==> src/rtl/apb_master_bridge9_pkg.sv <==
// Shared types and helpers for the APB master bridge: FSM state encoding,
// the number of select lines on the peripheral bus and the select decoder.
package apb_bridge_pkg9;

    localparam int unsigned NUM_SLAVES9 = 16;

    typedef enum logic [1:0] {
        IDLE   = 2'd0,
        SETUP  = 2'd1,
        ACCESS = 2'd2,
        RESP   = 2'd3
    } state_e;

    // Turn the 4-bit slave index taken from the address into a one-hot psel.
    function automatic logic [NUM_SLAVES9-1:0] slave_onehot(input logic [3:0] idx);
        logic [NUM_SLAVES9-1:0] one_s;
        one_s = {{(NUM_SLAVES9-1){1'b0}}, 1'b1};
        return one_s << idx;
    endfunction

endpackage

==> src/rtl/apb_master_bridge9_if.sv <==
// Bundle of the request/response handshake and the APB signal set.
// The master modport is the bridge's view; slave is the view of whoever
// sits on the other side (request source, response sink and APB slaves).
interface apb_master_bridge9_if #(
    parameter int unsigned PADDR_WIDTH9  = 32,
    parameter int unsigned PWDATA_WIDTH9 = 32,
    parameter int unsigned PRDATA_WIDTH9 = 32
) ();
    import apb_bridge_pkg9::*;

    // request side
    logic                     req_valid9;
    logic                     req_ready9;
    logic [PADDR_WIDTH9-1:0]  req_addr9;
    logic                     req_write9;
    logic [PWDATA_WIDTH9-1:0] req_wdata9;

    // response side
    logic                     rsp_valid9;
    logic                     rsp_ready9;
    logic [PRDATA_WIDTH9-1:0] rsp_rdata9;
    logic                     rsp_err9;
    logic                     rsp_timeout9;

    // APB bus
    logic [PADDR_WIDTH9-1:0]  paddr9;
    logic                     prwd9;
    logic [PWDATA_WIDTH9-1:0] pwdata9;
    logic                     penable9;
    logic [NUM_SLAVES9-1:0]   psel9;
    logic [PRDATA_WIDTH9-1:0] prdata9;
    logic                     pready9;
    logic                     pslverr9;

    modport master (
        input  req_valid9, req_addr9, req_write9, req_wdata9, rsp_ready9,
               prdata9, pready9, pslverr9,
        output req_ready9, rsp_valid9, rsp_rdata9, rsp_err9, rsp_timeout9,
               paddr9, prwd9, pwdata9, penable9, psel9
    );

    modport slave (
        output req_valid9, req_addr9, req_write9, req_wdata9, rsp_ready9,
               prdata9, pready9, pslverr9,
        input  req_ready9, rsp_valid9, rsp_rdata9, rsp_err9, rsp_timeout9,
               paddr9, prwd9, pwdata9, penable9, psel9
    );

endinterface

==> src/rtl/apb_master_bridge9_timer.sv <==
// ACCESS-phase wait-state counter. 'expired' is high during the cycle in
// which one more wait state would bring the count to TIMEOUT9, so the FSM
// can abort on that same edge unless pready arrives first. TIMEOUT9 = 0
// disables expiry; the counter then saturates instead of wrapping.
module apb_wait_timer9 #(
    parameter int unsigned TIMEOUT9 = 256
) (
    input  logic pclock9,
    input  logic preset9,
    input  logic clear,
    input  logic enable,
    output logic expired
);

    localparam int unsigned CNT_W  = (TIMEOUT9 > 0) ? $clog2(TIMEOUT9 + 1) : 1;
    localparam int unsigned LAST_I = (TIMEOUT9 > 0) ? (TIMEOUT9 - 1) : 0;
    localparam logic [CNT_W-1:0] LAST_C = LAST_I[CNT_W-1:0];
    localparam logic [CNT_W-1:0] ZERO_C = {CNT_W{1'b0}};
    localparam logic [CNT_W-1:0] MAX_C  = {CNT_W{1'b1}};
    localparam logic             EN_C   = (TIMEOUT9 != 0);

    logic [CNT_W-1:0] cnt_r;
    logic [CNT_W-1:0] cnt_inc_s;
    logic             expired_r;

    // Next count value when another wait state is seen.
    always_comb begin
        cnt_inc_s = cnt_r + CNT_W'(1);
    end

    // Count wait states and pre-compute the expiry flag for the next cycle.
    always_ff @(posedge pclock9 or negedge preset9) begin
        if (!preset9) begin
            cnt_r     <= ZERO_C;
            expired_r <= 1'b0;
        end else if (clear) begin
            cnt_r     <= ZERO_C;
            expired_r <= EN_C && (LAST_C == ZERO_C);
        end else if (enable && (cnt_r != MAX_C)) begin
            cnt_r     <= cnt_inc_s;
            expired_r <= EN_C && (cnt_inc_s == LAST_C);
        end else begin
            cnt_r     <= cnt_r;
            expired_r <= expired_r;
        end
    end

    assign expired = expired_r;

endmodule

==> src/rtl/apb_master_bridge9.sv <==
// Single-outstanding APB master: accepts one valid/ready request, runs the
// APB SETUP/ACCESS sequence, and holds the response until it is consumed.
// Slave wait states are bounded by a programmable timeout.
module apb_master_bridge9
    import apb_bridge_pkg9::*;
#(
    parameter int unsigned PADDR_WIDTH9  = 32,
    parameter int unsigned PWDATA_WIDTH9 = 32,
    parameter int unsigned PRDATA_WIDTH9 = 32,
    parameter int unsigned SEL_LSB9      = 12,
    parameter int unsigned TIMEOUT9      = 256
) (
    input  logic                 pclock9,
    input  logic                 preset9,
    apb_master_bridge9_if.master bus
);

    state_e                   state_r;
    logic                     req_ready_r;
    logic                     rsp_valid_r;
    logic [PRDATA_WIDTH9-1:0] rsp_rdata_r;
    logic                     rsp_err_r;
    logic                     rsp_timeout_r;
    logic [PADDR_WIDTH9-1:0]  paddr_r;
    logic                     prwd_r;
    logic [PWDATA_WIDTH9-1:0] pwdata_r;
    logic                     penable_r;
    logic [NUM_SLAVES9-1:0]   psel_r;

    logic                     accept_s;
    logic                     wait_en_s;
    logic                     expired_s;
    logic [3:0]               sel_idx_s;

    // Handshake qualifiers: request acceptance and wait-state counting.
    always_comb begin
        accept_s  = 1'b0;
        wait_en_s = 1'b0;
        sel_idx_s = bus.req_addr9[SEL_LSB9+3:SEL_LSB9];
        if (state_r == IDLE) begin
            accept_s = bus.req_valid9 && req_ready_r;
        end else begin
            accept_s = 1'b0;
        end
        if (state_r == ACCESS) begin
            wait_en_s = !bus.pready9;
        end else begin
            wait_en_s = 1'b0;
        end
    end

    // The counter restarts on every accept, i.e. on entry to SETUP.
    apb_wait_timer9 #(
        .TIMEOUT9 (TIMEOUT9)
    ) u_wait_timer (
        .pclock9 (pclock9),
        .preset9 (preset9),
        .clear   (accept_s),
        .enable  (wait_en_s),
        .expired (expired_s)
    );

    // Transfer sequencer with all bus and response outputs registered.
    always_ff @(posedge pclock9 or negedge preset9) begin
        if (!preset9) begin
            state_r       <= IDLE;
            req_ready_r   <= 1'b0;
            rsp_valid_r   <= 1'b0;
            rsp_rdata_r   <= {PRDATA_WIDTH9{1'b0}};
            rsp_err_r     <= 1'b0;
            rsp_timeout_r <= 1'b0;
            paddr_r       <= {PADDR_WIDTH9{1'b0}};
            prwd_r        <= 1'b0;
            pwdata_r      <= {PWDATA_WIDTH9{1'b0}};
            penable_r     <= 1'b0;
            psel_r        <= {NUM_SLAVES9{1'b0}};
        end else begin
            case (state_r)
                IDLE: begin
                    if (accept_s) begin
                        state_r     <= SETUP;
                        req_ready_r <= 1'b0;
                        paddr_r     <= bus.req_addr9;
                        prwd_r      <= bus.req_write9;
                        pwdata_r    <= bus.req_write9 ? bus.req_wdata9 : {PWDATA_WIDTH9{1'b0}};
                        psel_r      <= slave_onehot(sel_idx_s);
                        penable_r   <= 1'b0;
                    end else begin
                        // also covers the first cycle after reset release
                        state_r     <= IDLE;
                        req_ready_r <= 1'b1;
                    end
                end

                SETUP: begin
                    state_r   <= ACCESS;
                    penable_r <= 1'b1;
                end

                ACCESS: begin
                    if (bus.pready9) begin
                        // pready wins even when the timeout fires on this edge
                        state_r       <= RESP;
                        rsp_valid_r   <= 1'b1;
                        rsp_rdata_r   <= prwd_r ? {PRDATA_WIDTH9{1'b0}} : bus.prdata9;
                        rsp_err_r     <= bus.pslverr9;
                        rsp_timeout_r <= 1'b0;
                        paddr_r       <= {PADDR_WIDTH9{1'b0}};
                        prwd_r        <= 1'b0;
                        pwdata_r      <= {PWDATA_WIDTH9{1'b0}};
                        penable_r     <= 1'b0;
                        psel_r        <= {NUM_SLAVES9{1'b0}};
                    end else if (expired_s) begin
                        state_r       <= RESP;
                        rsp_valid_r   <= 1'b1;
                        rsp_rdata_r   <= {PRDATA_WIDTH9{1'b0}};
                        rsp_err_r     <= 1'b1;
                        rsp_timeout_r <= 1'b1;
                        paddr_r       <= {PADDR_WIDTH9{1'b0}};
                        prwd_r        <= 1'b0;
                        pwdata_r      <= {PWDATA_WIDTH9{1'b0}};
                        penable_r     <= 1'b0;
                        psel_r        <= {NUM_SLAVES9{1'b0}};
                    end else begin
                        state_r <= ACCESS;
                    end
                end

                RESP: begin
                    if (bus.rsp_ready9) begin
                        state_r       <= IDLE;
                        req_ready_r   <= 1'b1;
                        rsp_valid_r   <= 1'b0;
                        rsp_rdata_r   <= {PRDATA_WIDTH9{1'b0}};
                        rsp_err_r     <= 1'b0;
                        rsp_timeout_r <= 1'b0;
                    end else begin
                        state_r <= RESP;
                    end
                end

                default: begin
                    state_r       <= IDLE;
                    req_ready_r   <= 1'b0;
                    rsp_valid_r   <= 1'b0;
                    rsp_rdata_r   <= {PRDATA_WIDTH9{1'b0}};
                    rsp_err_r     <= 1'b0;
                    rsp_timeout_r <= 1'b0;
                    paddr_r       <= {PADDR_WIDTH9{1'b0}};
                    prwd_r        <= 1'b0;
                    pwdata_r      <= {PWDATA_WIDTH9{1'b0}};
                    penable_r     <= 1'b0;
                    psel_r        <= {NUM_SLAVES9{1'b0}};
                end
            endcase
        end
    end

    assign bus.req_ready9   = req_ready_r;
    assign bus.rsp_valid9   = rsp_valid_r;
    assign bus.rsp_rdata9   = rsp_rdata_r;
    assign bus.rsp_err9     = rsp_err_r;
    assign bus.rsp_timeout9 = rsp_timeout_r;
    assign bus.paddr9       = paddr_r;
    assign bus.prwd9        = prwd_r;
    assign bus.pwdata9      = pwdata_r;
    assign bus.penable9     = penable_r;
    assign bus.psel9        = psel_r;

endmodule

==> src/flat_wrapper.sv <==
// flat-port wrapper written by rule: the top's interface ports become plain ports
module apb_master_bridge9_flat import apb_bridge_pkg9::*;
#(
    parameter int unsigned PADDR_WIDTH9  = 32,
    parameter int unsigned PWDATA_WIDTH9 = 32,
    parameter int unsigned PRDATA_WIDTH9 = 32,
    parameter int unsigned SEL_LSB9      = 12,
    parameter int unsigned TIMEOUT9      = 256
)
  (pclock9, preset9, bus_req_valid9, bus_req_addr9, bus_req_write9, bus_req_wdata9, bus_rsp_ready9, bus_prdata9, bus_pready9, bus_pslverr9, bus_req_ready9, bus_rsp_valid9, bus_rsp_rdata9, bus_rsp_err9, bus_rsp_timeout9, bus_paddr9, bus_prwd9, bus_pwdata9, bus_penable9, bus_psel9);
  apb_master_bridge9_if #(.PADDR_WIDTH9(PADDR_WIDTH9), .PWDATA_WIDTH9(PWDATA_WIDTH9), .PRDATA_WIDTH9(PRDATA_WIDTH9)) bus_i ();
  input  logic pclock9;
  input  logic preset9;
  input wire logic [$bits(bus_i.req_valid9)-1:0] bus_req_valid9;
  input wire logic [$bits(bus_i.req_addr9)-1:0] bus_req_addr9;
  input wire logic [$bits(bus_i.req_write9)-1:0] bus_req_write9;
  input wire logic [$bits(bus_i.req_wdata9)-1:0] bus_req_wdata9;
  input wire logic [$bits(bus_i.rsp_ready9)-1:0] bus_rsp_ready9;
  input wire logic [$bits(bus_i.prdata9)-1:0] bus_prdata9;
  input wire logic [$bits(bus_i.pready9)-1:0] bus_pready9;
  input wire logic [$bits(bus_i.pslverr9)-1:0] bus_pslverr9;
  output wire logic [$bits(bus_i.req_ready9)-1:0] bus_req_ready9;
  output wire logic [$bits(bus_i.rsp_valid9)-1:0] bus_rsp_valid9;
  output wire logic [$bits(bus_i.rsp_rdata9)-1:0] bus_rsp_rdata9;
  output wire logic [$bits(bus_i.rsp_err9)-1:0] bus_rsp_err9;
  output wire logic [$bits(bus_i.rsp_timeout9)-1:0] bus_rsp_timeout9;
  output wire logic [$bits(bus_i.paddr9)-1:0] bus_paddr9;
  output wire logic [$bits(bus_i.prwd9)-1:0] bus_prwd9;
  output wire logic [$bits(bus_i.pwdata9)-1:0] bus_pwdata9;
  output wire logic [$bits(bus_i.penable9)-1:0] bus_penable9;
  output wire logic [$bits(bus_i.psel9)-1:0] bus_psel9;
  assign bus_i.req_valid9 = bus_req_valid9;
  assign bus_i.req_addr9 = bus_req_addr9;
  assign bus_i.req_write9 = bus_req_write9;
  assign bus_i.req_wdata9 = bus_req_wdata9;
  assign bus_i.rsp_ready9 = bus_rsp_ready9;
  assign bus_i.prdata9 = bus_prdata9;
  assign bus_i.pready9 = bus_pready9;
  assign bus_i.pslverr9 = bus_pslverr9;
  assign bus_req_ready9 = bus_i.req_ready9;
  assign bus_rsp_valid9 = bus_i.rsp_valid9;
  assign bus_rsp_rdata9 = bus_i.rsp_rdata9;
  assign bus_rsp_err9 = bus_i.rsp_err9;
  assign bus_rsp_timeout9 = bus_i.rsp_timeout9;
  assign bus_paddr9 = bus_i.paddr9;
  assign bus_prwd9 = bus_i.prwd9;
  assign bus_pwdata9 = bus_i.pwdata9;
  assign bus_penable9 = bus_i.penable9;
  assign bus_psel9 = bus_i.psel9;
  apb_master_bridge9 #(.PADDR_WIDTH9(PADDR_WIDTH9), .PWDATA_WIDTH9(PWDATA_WIDTH9), .PRDATA_WIDTH9(PRDATA_WIDTH9), .SEL_LSB9(SEL_LSB9), .TIMEOUT9(TIMEOUT9)) u_core (.pclock9(pclock9), .preset9(preset9), .bus(bus_i));
endmodule
==> config.mk <==
export PLATFORM = asap7
export DESIGN_NAME = apb_master_bridge9_flat
export DESIGN_NICKNAME = d
export VERILOG_FILES = /design/src/rtl/apb_master_bridge9_pkg.sv /design/src/rtl/apb_master_bridge9_if.sv /design/src/rtl/apb_master_bridge9_timer.sv /design/src/rtl/apb_master_bridge9.sv /design/src/flat_wrapper.sv
export SDC_FILE = /design/constraint.sdc
export NUM_CORES = 1
export LEC_CHECK = 0
export ABC_AREA = 0
export BUFFER_PORTS_ARGS = -buffer_cell BUFx4_ASAP7_75t_R
export CAP_MARGIN = 20
export CORE_MARGIN = 1
export CORE_UTILIZATION = 40
export CORNER = TC
export CTS_CLUSTER_DIAMETER = 20
export DETAILED_ROUTE_END_ITERATION = 10
export PLACE_DENSITY_LB_ADDON = 0.05
export SLEW_MARGIN = 10
export SYNTH_ARGS = -nofsm -noshare
export SYNTH_HDL_FRONTEND = slang
export SYNTH_SLANG_ARGS = --single-unit
==> constraint.sdc <==
# times in ps, capacitances in fF
create_clock -name pclock9 -period 300 [get_ports pclock9]
set_input_delay 60 -clock pclock9 [delete_from_list [all_inputs] [get_ports pclock9]]
set_output_delay 60 -clock pclock9 [all_outputs]
set_load 5 [all_outputs]
== Yosys cells after proc, flatten, opt, wreduce, memory -nomap -nowiden ==
Index checks and enable logic that the tools add are counted.

* Output and inout port bits: 118
* Logic and storage cells: 79
* Flip-flop bits (word level): 130

* Add/subtract/negate cells: 1
* Shift-type cells: 1
* Reductions and logical operators: 13
* Equality and inequality tests: 8
* Multiplexer cells: 43

{| class="wikitable"
|+ Operator list
! kind !! count
|-
| 2-to-1 mux 32 bit || 8
|-
| case mux 32 bit (2 select lines) || 3
|-
| 2-to-1 mux 16 bit || 3
|-
| case mux 16 bit (2 select lines) || 1
|-
| 2-to-1 mux 9 bit || 2
|-
| 2-to-1 mux 1 bit || 17
|-
| left shift 1 x 4 -> 16 bit, first input constant || 1
|-
| case mux 1 bit (2 select lines) || 5
|-
| adder 9 x 1 -> 9 bit, second input constant || 1
|-
| equality test 9 x 8 -> 1 bit, second input constant || 1
|-
| != test 9 bit, second input constant || 1
|-
| AND reduction 3 bit || 3
|-
| case mux 2 bit (4 select lines) || 1
|-
| nonzero test 2 bit || 4
|-
| equality test 2 bit, second input constant || 2
|-
| 2-to-1 mux 2 bit || 2
|-
| != test 3 bit, second input constant || 1
|-
| case mux 1 bit (3 select lines) || 1
|-
| nonzero test 3 bit || 1
|-
| equality test 2 x 1 -> 1 bit, second input constant || 1
|-
| logical AND 1 bit || 2
|-
| zero test 2 bit || 1
|-
| != test 2 x 1 -> 1 bit, second input constant || 1
|-
| != test 2 bit, second input constant || 1
|-
| other kinds (2) || 2
|}

== Longest topological paths before layout ==
Gate-level depths: netlist of run 1.

* Depth after elaboration: 5
* Gate-level depth with buffers: 8
* Mapped depth without buffers: 4

== Hierarchy ==
Synthesis of run 1 repeated with hierarchy kept, for this count alone.

* Cell total of the unflattened synthesis: 488
* Area, all modules: 81.123 µm²

{| class="wikitable"
|+ Modules (own cells, without submodules)
! module !! area an instance (µm²) !! times used !! cells an instance
|-
| apb_master_bridge9 || 72.361 || 1 || 428
|-
| apb_wait_timer9 || 8.763 || 1 || 60
|}

== Least setup slack after synthesis of run 1 ==
OpenSTA, ideal clock, no wires.

* Path type: register to register
* Start: register u_core.state_r[1]
* End: register u_core.psel_r[2], in the netlist u_core.bus.psel9[2]
* Path slack: 43.1 ps
* Clock period less this slack: 256.9 ps
* Stages on the path, launching flop included: 9
* Arrival time: 229.6 ps
* Setup time: 27.2 ps
* Required time: 272.8 ps
* Path through: DFFASRHQNx1 BUFx12f INVx8 OA211x2 BUFx6f OR2x2 BUFx6f BUFx12f OAI22x1

* Longest elaborated chain between the ends: 4
* Elaborated cells on any way between the ends: 8

{| class="wikitable"
|+ Ends and longest elaborated chain
! element !! RTL line !! RTL
|-
| from (decl) || apb_master_bridge9.sv:18 || <nowiki>state_e state_r;</nowiki>
|-
| from (signal assigned) || apb_master_bridge9.sv:66 || <nowiki>state_r <= IDLE;</nowiki>
|-
| from (signal assigned) || apb_master_bridge9.sv:81 || <nowiki>state_r <= SETUP;</nowiki>
|-
| from (signal assigned) || apb_master_bridge9.sv:90 || <nowiki>state_r <= IDLE;</nowiki>
|-
| zero test 2 bit || apb_master_bridge9.sv:40, apb_master_bridge9.sv:78 ||
|-
| 2-to-1 mux 1 bit || apb_master_bridge9.sv:40 || <nowiki>if (state_r == IDLE) begin</nowiki>
|-
| != test 2 x 1 -> 1 bit (no source line) || - ||
|-
| AND reduction 3 bit (no source line) || - ||
|-
| to (signal assigned) || apb_master_bridge9.sv:76 || <nowiki>psel_r <= {NUM_SLAVES9{1'b0}};</nowiki>
|-
| to (signal assigned) || apb_master_bridge9.sv:86 || <nowiki>psel_r <= slave_onehot(sel_idx_s);</nowiki>
|-
| to (signal assigned) || apb_master_bridge9.sv:112 || <nowiki>psel_r <= {NUM_SLAVES9{1'b0}};</nowiki>
|-
| to (decl) || apb_master_bridge9.sv:28 || <nowiki>logic [NUM_SLAVES9-1:0] psel_r;</nowiki>
|}

Several ways; a longest one is shown, not always the timed one.
A chain may end at the register's enable or synchronous reset.

== Worst setup path after layout of run 1 ==
* Start: register u_core.state_r[1]
* End: register u_core.rsp_rdata_r[0], in the netlist u_core.bus.rsp_rdata9[0]

* Longest elaborated chain between the ends: 3
* Elaborated cells on any way between the ends: 7

{| class="wikitable"
|+ Ends and longest elaborated chain
! element !! RTL line !! RTL
|-
| equality test 2 bit || apb_master_bridge9.sv:78 || <nowiki>case (state_r)</nowiki>
|-
| != test 3 bit (no source line), or another cell as far along || - ||
|-
| AND reduction 3 bit (no source line) || - ||
|-
| to (signal assigned) || apb_master_bridge9.sv:69 || <nowiki>rsp_rdata_r <= {PRDATA_WIDTH9{1'b0}};</nowiki>
|-
| to (signal assigned) || apb_master_bridge9.sv:105 || <nowiki>rsp_rdata_r <= prwd_r ? {PRDATA_WIDTH9{1'b0}} : bus.prdata9;</nowiki>
|-
| to (signal assigned) || apb_master_bridge9.sv:116 || <nowiki>rsp_rdata_r <= {PRDATA_WIDTH9{1'b0}};</nowiki>
|-
| to (decl) || apb_master_bridge9.sv:21 || <nowiki>logic [PRDATA_WIDTH9-1:0] rsp_rdata_r;</nowiki>
|}

Several ways; a longest one is shown, not always the timed one.

==> results of run 1 <==
-- per-stage QoR --
step | hold slack (ps) | setup slack (ps) | instance area (µm²)
floorplan | 38.8 | 43.1 | 87.8
global placement | 56.9 | 17.4 | 111
detailed placement | 57.3 | 13.6 | 111
CTS | 2.01 | 9.61 | 116
global route | 0.142 | 8.14 | 118
finish | 5.43 | 13.0 | 118
-- sequential cells by signal (all words and copies together), names as in the netlist, 2 cells and up --
name / count
u_core.bus.paddr9: 32
u_core.state_r: 2
u_core.u_wait_timer.cnt_r: 9
u_core.bus.rsp_rdata9: 32
u_core.bus.psel9: 16
u_core.bus.pwdata9: 32
-- kinds of logic after synthesis --
family	after synthesis	synth area share
buffers and inverters	167	0.118
AOI/OAI and AO/OA	139	0.223
DFF	130	0.600
and+or+nand+nor	48	0.0584
other	1	0.000532
-- area by class of cell --
cell class,instances,area [µm²],share of cell area
repair buffers,261,26.1,0.221
clock buffers,26,4.62,0.0391
tie cells,130,5.69,0.0481
flip-flops and latches,130,49.3,0.417
clock inverters,6,0.510,0.00431
inverters,132,5.90,0.0499
multi-input cells,187,23.2,0.196
well taps,104,3.03,0.0256
-- worst max-delay path: cells and delay by family, from the launching register on --
family	cells	cell delay (ps)
buf+inv	3	72
simple gates	1	12
compound gates	2	83
flops	1	84
-- worst paths after layout --
check,cells past startpoint,endpoint,slack (ps)
max in group asynchronous,3,u_core.u_wait_timer.cnt_r[8]$_DFFE_PN0P_,169
worst min register to register,1,u_core.bus.rsp_valid9$_DFFE_PN0P_,56
worst min-delay path,2,u_core.bus.rsp_rdata9[13]$_DFFE_PN0P_,5
worst max-delay path,6,u_core.bus.rsp_rdata9[0]$_DFFE_PN0P_,13
worst max register to register,6,u_core.bus.rsp_rdata9[0]$_DFFE_PN0P_,13
min in group asynchronous,2,u_core.bus.pwdata9[5]$_DFFE_PN0P_,6
-- layer usage --
layer | wire [µm] | share of wire
M2 | 720 | 0.36
M3 | 896 | 0.45
M4 | 260 | 0.13
M5 | 116 | 0.058
M6 | 0 | 0
M7 | 0 | 0
-- where the power goes --
group	leakage [nW]	switching, mW	total [mW]	internal [mW]
Sequential	19.8	0.0831	0.758	0.675
Clock	7.29	0.204	0.522	0.318
Combinational	65.2	0.681	1.22	0.535
-- cells in the mapped netlist, drive strengths merged --
master	instances	area share
INV	132	0.072
DFFASRHQN	130	0.60
AO32	69	0.11
BUF	35	0.046
AO22	33	0.058
OAI22	12	0.021
OR3	9	0.0096
AND3	8	0.0085
OR4	8	0.010
OA211	7	0.0099
OAI21	7	0.0099
AND4	6	0.0082
NOR2	6	0.0078
AO21	5	0.0053
NAND2	5	0.0053
OA21	3	0.0037
OR2	3	0.0032
AOI21	2	0.0028
NOR3	2	0.0039
AOI211	1	0.0021
OR5	1	0.0014
TIEHI	1	0.00053
-- repair_timing --
action / 4_1_cts / 5_1_grt
hold endpoints to repair: 7 / 26
resized for setup: 0 / 1
endpoints found under the setup margin: 0 / 5
setup buffers: 0 / 0
hold buffers: 1 / 26
==> flow_summary_export.csv, run 1 <==
group,metric,value,unit
floorplan,die-area,267,µm²
sta,rsz0062_at_grt,"no",
sta,hold_viol,0,
global_route,m3_usage,0.164,
cts,htree_levels,4,
synthesis,avgSynthCellArea,0.169,µm²
global_route,overflow,0,
setup_path,cp.arrival,348,ps
detailed_routing,first_iter_violations,181,
placement,post-dp-hpwl,1470,µm
finish,final_cells,976,
synthesis,ys_warn_count,1,
finish,finish.net_count,962,
pwr,leakage,92.3,nW
finish,fillerInstances,1016,
setup_path,critPathSlowestCell,"DFFASRHQNx1",
cts,cts_made_buffers,17,
global_route,globalRouteTotalUtil,0.0914,
sta,relSlewSlack,0.524,
placement,portBuffers,220,
cts,clockRootBuffer,"BUFx4",
finish,fin_util,0.591,
setup_path,crit_fanout,34,
global_route,grt_pass1_vias,5978,
sta,tns,0,ps
detailed_routing,wirelength,2000,µm
finish,layout_common_cells,"BUFx4 (221), DFFASRHQNx1 (130), TIEHIx1 (130)",
global_route,m2_usage,0.202,
setup_path,cp-start-kind,"register",
floorplan,ioPinCount,221,
detailed_routing,drcViolationCount,0,
setup_path,end_kind,"register",
sta,finalCritPeriodShare,0.957,
detailed_routing,ant_nets,0,
finish,mostFrequentLayoutCell,"BUFx4",
floorplan,die-width,16.3,µm
synthesis,yosys_register_bits,130,
finish,area_growth,44.0,%
placement,dp_cells,917,
global_route,busiest_layer,"M2",
floorplan,initial_core_util,0.410,
setup_path,worstSetupStartpoint,"u_core.state_r[1]$_DFF_PN0_",
pwr,max-vdd-ir-drop,5.78,mV
sta,finalMaxSlewViolations,0,
min_path,hp-class,"in -> reg",
status,outcome,"complete, no violations",
setup_path,cp.required,361,ps
pwr,p_per_area,21100,nW/µm²
floorplan,num_rows,52,
detailed_routing,via_per_inst,6.56,
synthesis,synthCells,485,
sta,fin_skew,4.54,ps
synthesis,ys_seq_area_frac,0.600,
floorplan,core-area,200,µm²
cts,clkSlewWorstSetupHoldPaths,14,ps
detailed_routing,vias,6401,
synthesis,ys_types,32,
setup_path,path_cells,"INVx8 > OA211x2 > BUFx3 > NOR2x2 > BUFx6f > AO22x1",
setup_path,crit_type,"reg -> reg",
placement,gp_congestion,0.554,
global_route,grt_max_degree,50,
setup_path,r2r-start,"u_core.state_r[1]$_DFF_PN0_",
detailed_routing,dr.pass1.iters,3,
finish,insertedDiodeCount,0,
floorplan,die_y,16.3,µm
sta,timing.fmax,3480,MHz
cts,cts_sinks,130,
sta,finalSetupViolations,0,
global_route,globalRoutem4Util,0.0541,
cts,clock_path_buffers,2,
setup_path,cpPeakStageDelay,84,ps
global_route,grt_pass1_wl,3110,µm
synthesis,synth_area,82.1,µm²
sta,tightestPinTransition,152,ps
sta,post-route-min-period,287,ps
min_path,hp-start,"bus_prdata9[13]",
pwr,power,2.50,mW
finish,final_layout_size_suffix_gt1_frac,0.477,
cts,clk_latency,82,ps
flow_run,cap_viol_max_count,0,
detailed_routing,wire_per_inst,2.04,µm
cts,cts_tree,"done",
No activity file was read; power rests on OpenSTA's default activity.
==> run 2: changes to the inputs <==
SYNTH_HIERARCHICAL = 1   (was unset)
SYNTH_MINIMUM_KEEP_SIZE = 0   (was unset)
==> flow_summary_export.csv, run 2 <==
group,metric,value,unit
finish,area_growth,43.7,%
detailed_routing,first_iter_violations,169,
floorplan,die-area,264,µm²
finish,fin_util,0.585,
detailed_routing,drcViolationCount,0,
synthesis,ys_seq_area_frac,0.607,
global_route,grt_pass1_wl,3040,µm
setup_path,cp.required,362,ps
synthesis,ys_warn_count,34,
setup_path,cpPeakStageDelay,78,ps
finish,multi_input_area,22.7,µm²
synthesis,async_reset_ff_frac,1.00,
detailed_routing,wirelength,1990,µm
finish,final_layout_size_suffix_gt1_frac,0.379,
global_route,grt_pass1_vias,5820,
sta,finalSetupViolations,0,
setup_path,cp-start-kind,"register",
finish,mostFrequentLayoutCell,"BUFx4",
finish,finish.net_count,952,
global_route,globalRouteTotalUtil,0.0910,
floorplan,initial_core_util,0.407,
sta,finalMaxSlewViolations,0,
synthesis,synthFlopType,"DFFASRHQNx1",
synthesis,ys_types,35,
sta,tightestPinTransition,98.7,ps
sta,fin_skew,5.06,ps
floorplan,die_y,16.2,µm
detailed_routing,vias,6159,
synthesis,post-synth-top-count-cell,"INVx1",
finish,fillerInstances,1072,
floorplan,num_rows,52,
detailed_routing,wire_per_inst,2.06,µm
synthesis,synth_largest_area_cell,"DFFASRHQNx1",
setup_path,critPathSlowestCell,"DFFASRHQNx1",
setup_path,critical-path-top-delay-family,"simple AND/OR/NAND/NOR gates",
status,outcome,"complete, no violations",
detailed_routing,via_per_inst,6.39,
flow_run,cap_viol_max_count,0,
sta,rsz0062_at_grt,"no",
cts,clkSlewWorstSetupHoldPaths,15,ps
detailed_routing,dr.pass1.iters,3,
placement,dp_cells,926,
cts,clock_path_buffers,2,
sta,finalWorstSetupSlack,19.4,ps
sta,hold_viol,0,
detailed_routing,ant_nets,0,
setup_path,cp.arrival,343,ps
finish,final_cells,964,
sta,post-route-min-period,281,ps
pwr,leakage,89.1,nW
floorplan,die-width,16.2,µm
setup_path,path_cells,"INVx1 > AND3x1 > OA31x2 > AND5x1 > AO21x1",
synthesis,synth_area,81.1,µm²
min_path,hp-class,"in -> reg",
setup_path,crit_type,"reg -> reg",
global_route,overflow,0,
finish,insertedDiodeCount,0,
setup_path,crit_fanout,13,
pwr,p_per_area,20900,nW/µm²
sta,timing.fmax,3560,MHz
finish,seqCellArea,49.3,µm²
pwr,max-vdd-ir-drop,5.56,mV
sta,tns,0,ps
sta,relSlewSlack,0.692,
cts,htree_levels,4,
synthesis,yosys_register_bits,130,
cts,cts_tree,"done",
cts,cts_sinks,130,
setup_path,end_kind,"register",
cts,cts_made_buffers,17,
placement,portBuffers,220,
synthesis,avgSynthCellArea,0.166,µm²
cts,clk_latency,83,ps
placement,gp_congestion,0.565,
floorplan,core-area,199,µm²
setup_path,cp_num_buf_inv,1,
global_route,grt_max_degree,48,
finish,layout_common_cells,"BUFx4 (221), INVx1 (132), DFFASRHQNx1 (130), TIEHIx1 (130), AO32x1 (42)",
synthesis,synth_top_cell_area_share,0.607,
cts,clockRootBuffer,"BUFx4",
floorplan,ioPinCount,221,
synthesis,yosys-top-cells-count,"INVx1 (133), DFFASRHQNx1 (130), AO32x1 (42), AO22x1 (32), AO22x2 (32)",
synthesis,synth_area_leaders,"DFFASRHQNx1 (61%), INVx1 (7.2%), AO32x1 (6.0%), AO22x2 (5.8%), AO22x1 (5.2%)",
placement,post-dp-hpwl,1480,µm
synthesis,synthCells,488,
placement,place_ws,25.2,ps
sta,finalCritPeriodShare,0.935,
==> run 2: cell count changes in the layout (fill, tap and decap cells not counted), sizes merged, moves of 5 or more <==
| cell | before | now |
|---|---|---|
| AND2 | 0 | 6 |
| AND4 | 6 | 0 |
| AO22 | 33 | 64 |
| AO32 | 69 | 42 |
| AOI21 | 2 | 7 |
| BUF | 287 | 268 |
| OA211 | 7 | 1 |
| OAI22 | 12 | 0 |
| OR4 | 8 | 3 |
| OR5 | 1 | 9 |
==> run 2: layout make-up <==
type                       count  share of cell area
inverter                     135              0.0514
tap                          104              0.0260
clock inverter                 6             0.00438
timing repair buffer         244               0.212
sequential                   130               0.423
multi-input combinational    191               0.195
clock buffer                  24              0.0395
tie                          130              0.0488
==> run 2: metal layers <==
layer | wire [µm] | up-vias | GRT usage
M1 | - | 2236 | -
M2 | 749 | 3364 | 0.200
M3 | 927 | 442 | 0.173
M4 | 198 | 117 | 0.0397
M5 | 114 | 0 | 0.0371
M6 | 0 | 0 | 0
M7 | 0 | - | 0
==> run 2: logic make-up (layout without fill, tap and decap cells) <==
logic type,count (synthesis),in the layout,share of synthesized area
other,2,130,0.00108
and+or+nand+nor,55,55,0.0690
DFF,130,130,0.607
AOI/OAI and AO/OA,135,135,0.209
xor gates and xnor gates,1,1,0.00198
buffers and inverters,165,409,0.111
==> run 2: through the flow <==
stage,area (µm²),hold slack (ps),total power [mW]
final,117,4.80,2.43
after global routing,117,0.311,2.51
after CTS,116,1.62,2.45
after detailed placement,111,57.0,1.92
after global placement,111,57.1,1.91
after floorplan,87.1,38.8,1.54
==> run 2: path summary, 6_finish.rpt <==
check,slack (ps),end,startpoint,depth (start not counted)
worst max-delay path,19,u_core/u_wait_timer/cnt_r[6]$_DFFE_PN0P_,u_core/state_r[1]$_DFF_PN0_,5
worst min-delay path,5,u_core/bus.rsp_rdata9[20]$_DFFE_PN0P_,bus_prdata9[20],2
worst max register to register,19,u_core/u_wait_timer/cnt_r[6]$_DFFE_PN0P_,u_core/state_r[1]$_DFF_PN0_,5
worst min register to register,58,u_core/bus.rsp_valid9$_DFFE_PN0P_,u_core/bus.rsp_valid9$_DFFE_PN0P_,1
max in group asynchronous,232,u_core/bus.paddr9[13]$_DFFE_PN0P_,preset9,3
min in group asynchronous,23,u_core/bus.rsp_rdata9[15]$_DFFE_PN0P_,preset9,3
==> run 2: repair_timing <==
item                                   CTS  global route
hold buffers                             2             6
endpoints found under the hold margin   13             6
setup buffers                            0             0
resized for setup                        0             0
==> run 2: power by group <==
group / switching [mW] / internal, mW / total (mW) / leakage, nW
logic: 0.671 / 0.493 / 1.16 / 62.0
clock network: 0.204 / 0.322 / 0.526 / 7.39
registers: 0.0730 / 0.672 / 0.745 / 19.8
total: 0.948 / 1.49 / 2.43 / 89.1
==> run 3: changes to the inputs <==
SETUP_SLACK_MARGIN = 30.0   (was unset)
==> flow_summary_export.csv, run 3 (synthesis results as in run 2) <==
group,metric,value,unit
status,outcome,"complete, no violations",
detailed_routing,first_iter_violations,175,
floorplan,die-area,264,µm²
global_route,grt_max_degree,48,
cts,cts_sinks,130,
finish,area_growth,45.0,%
cts,cts_made_buffers,17,
sta,finalCritPeriodShare,0.903,
sta,tightestPinTransition,99.2,ps
setup_path,cp.required,361,ps
finish,layout_common_cells,"BUFx4 (221), INVx1 (132), DFFASRHQNx1 (130), TIEHIx1 (130), AO32x1 (42)",
sta,post-route-min-period,271,ps
placement,post-dp-hpwl,1480,µm
floorplan,ioPinCount,221,
sta,finalSetupViolations,0,
sta,hold_viol,0,
floorplan,initial_core_util,0.407,
sta,finalMaxSlewViolations,0,
detailed_routing,wirelength,2000,µm
floorplan,num_rows,52,
detailed_routing,top_layer_used,"M5",
detailed_routing,m4WireLength,200,µm
pwr,max-vdd-ir-drop,5.59,mV
finish,mostFrequentLayoutCell,"BUFx4",
cts,clockRootBuffer,"BUFx4",
cts,cts_tree,"done",
detailed_routing,wl_m2,747,µm
sta,relSlewSlack,0.690,
setup_path,crit_type,"reg -> reg",
pwr,p_per_area,20900,nW/µm²
cts,clock_path_buffers,2,
sta,rsz0062_at_grt,"yes",
flow_run,cap_viol_max_count,0,
sta,timing.fmax,3690,MHz
cts,clkSlewWorstSetupHoldPaths,14,ps
global_route,grt_pass1_vias,5842,
placement,gp_congestion,0.565,
setup_path,crit_fanout,11,
setup_path,end_kind,"register",
sta,worst_hold_slack,4.71,ps
cts,clk_latency,83,ps
sta,finalWorstSetupSlack,29.2,ps
sta,fin_skew,5.16,ps
detailed_routing,drcViolationCount,0,
global_route,globalRouteTotalUtil,0.0911,
min_path,hp-class,"in -> reg",
setup_path,cp-start-kind,"register",
detailed_routing,wire_per_inst,2.05,µm
detailed_routing,dr.pass1.iters,4,
placement,place_ws,25.2,ps
placement,portBuffers,220,
finish,insertedDiodeCount,0,
floorplan,die-width,16.2,µm
floorplan,die_y,16.2,µm
cts,htree_levels,4,
floorplan,core-area,199,µm²
finish,finish.net_count,962,
pwr,leakage,90.9,nW
finish,final_layout_size_suffix_gt1_frac,0.386,
sta,tns,0,ps
setup_path,cp.arrival,332,ps
detailed_routing,ant_nets,0,
global_route,grt_pass1_wl,3040,µm
detailed_routing,vias,6189,
global_route,overflow,0,
detailed_routing,via_per_inst,6.35,
detailed_routing,dr_wl_m3,934,µm
[run 3: cell count changes in the layout (fill, tap and decap cells not counted), sizes merged]
cell	delta
BUF	+10
[run 3: area by class of cell]
type	instances	area, µm²
clock buffer	24	4.61
clock inverter	6	0.510
fill	1067	81.8
inverter	135	5.99
multi-input combinational	191	22.8
sequential	130	49.3
tap	104	3.03
tie	130	5.69
timing repair buffer	254	25.7
[run 3: repair_timing]
action	in CTS	in global routing
resized for setup	0	3
hold endpoints to repair	13	6
setup buffers	4	6
hold buffers	2	6
setup endpoints to repair	1	58
[run 3: metal layers]
layer  GRT usage  vias to the layer above
M7             0                        -
M6             0                        0
M5        0.0371                        0
M4        0.0397                      114
M3         0.174                      451
M2         0.200                     3368
M1             -                     2256
[run 3: worst max-delay path, stage by stage, from the launching register on]
cell         delay, ps
DFFASRHQNx1         72
OR5x1               61
OA31x2              47
BUFx3               30
AO21x1              24
AOI21x1             14
[run 3: metrics by stage]
step	util	total power, mW	cell area (µm²)	instances
6_report	0.590	2.46	118	974
5_1_grt	0.590	2.54	118	974
4_1_cts	0.584	2.46	116	962
3_5_place_dp	0.556	1.92	111	926
3_3_place_gp	0.556	1.91	111	926
2_1_floorplan	-	1.54	87.1	616
[run 3: worst paths after layout]
kind,from,endpoint,slack (ps),depth (start not counted)
min in group asynchronous,preset9,u_core/bus.rsp_rdata9[15]$_DFFE_PN0P_,23,3
hold reg to reg,u_core/bus.psel9[3]$_DFFE_PN0P_,u_core/bus.psel9[3]$_DFFE_PN0P_,57,1
hold / removal,bus_prdata9[20],u_core/bus.rsp_rdata9[20]$_DFFE_PN0P_,5,2
setup reg to reg,u_core/u_wait_timer/cnt_r[6]$_DFFE_PN0P_,u_core/u_wait_timer/cnt_r[3]$_DFFE_PN0P_,29,5
setup / recovery,u_core/u_wait_timer/cnt_r[6]$_DFFE_PN0P_,u_core/u_wait_timer/cnt_r[3]$_DFFE_PN0P_,29,5
max in group asynchronous,preset9,u_core/bus.paddr9[13]$_DFFE_PN0P_,232,3
[run 3: power by group]
part	switching, mW	internal [mW]	leakage (nW)
Combinational	0.679	0.514	63.7
Clock	0.204	0.322	7.39
Sequential	0.0704	0.672	19.8
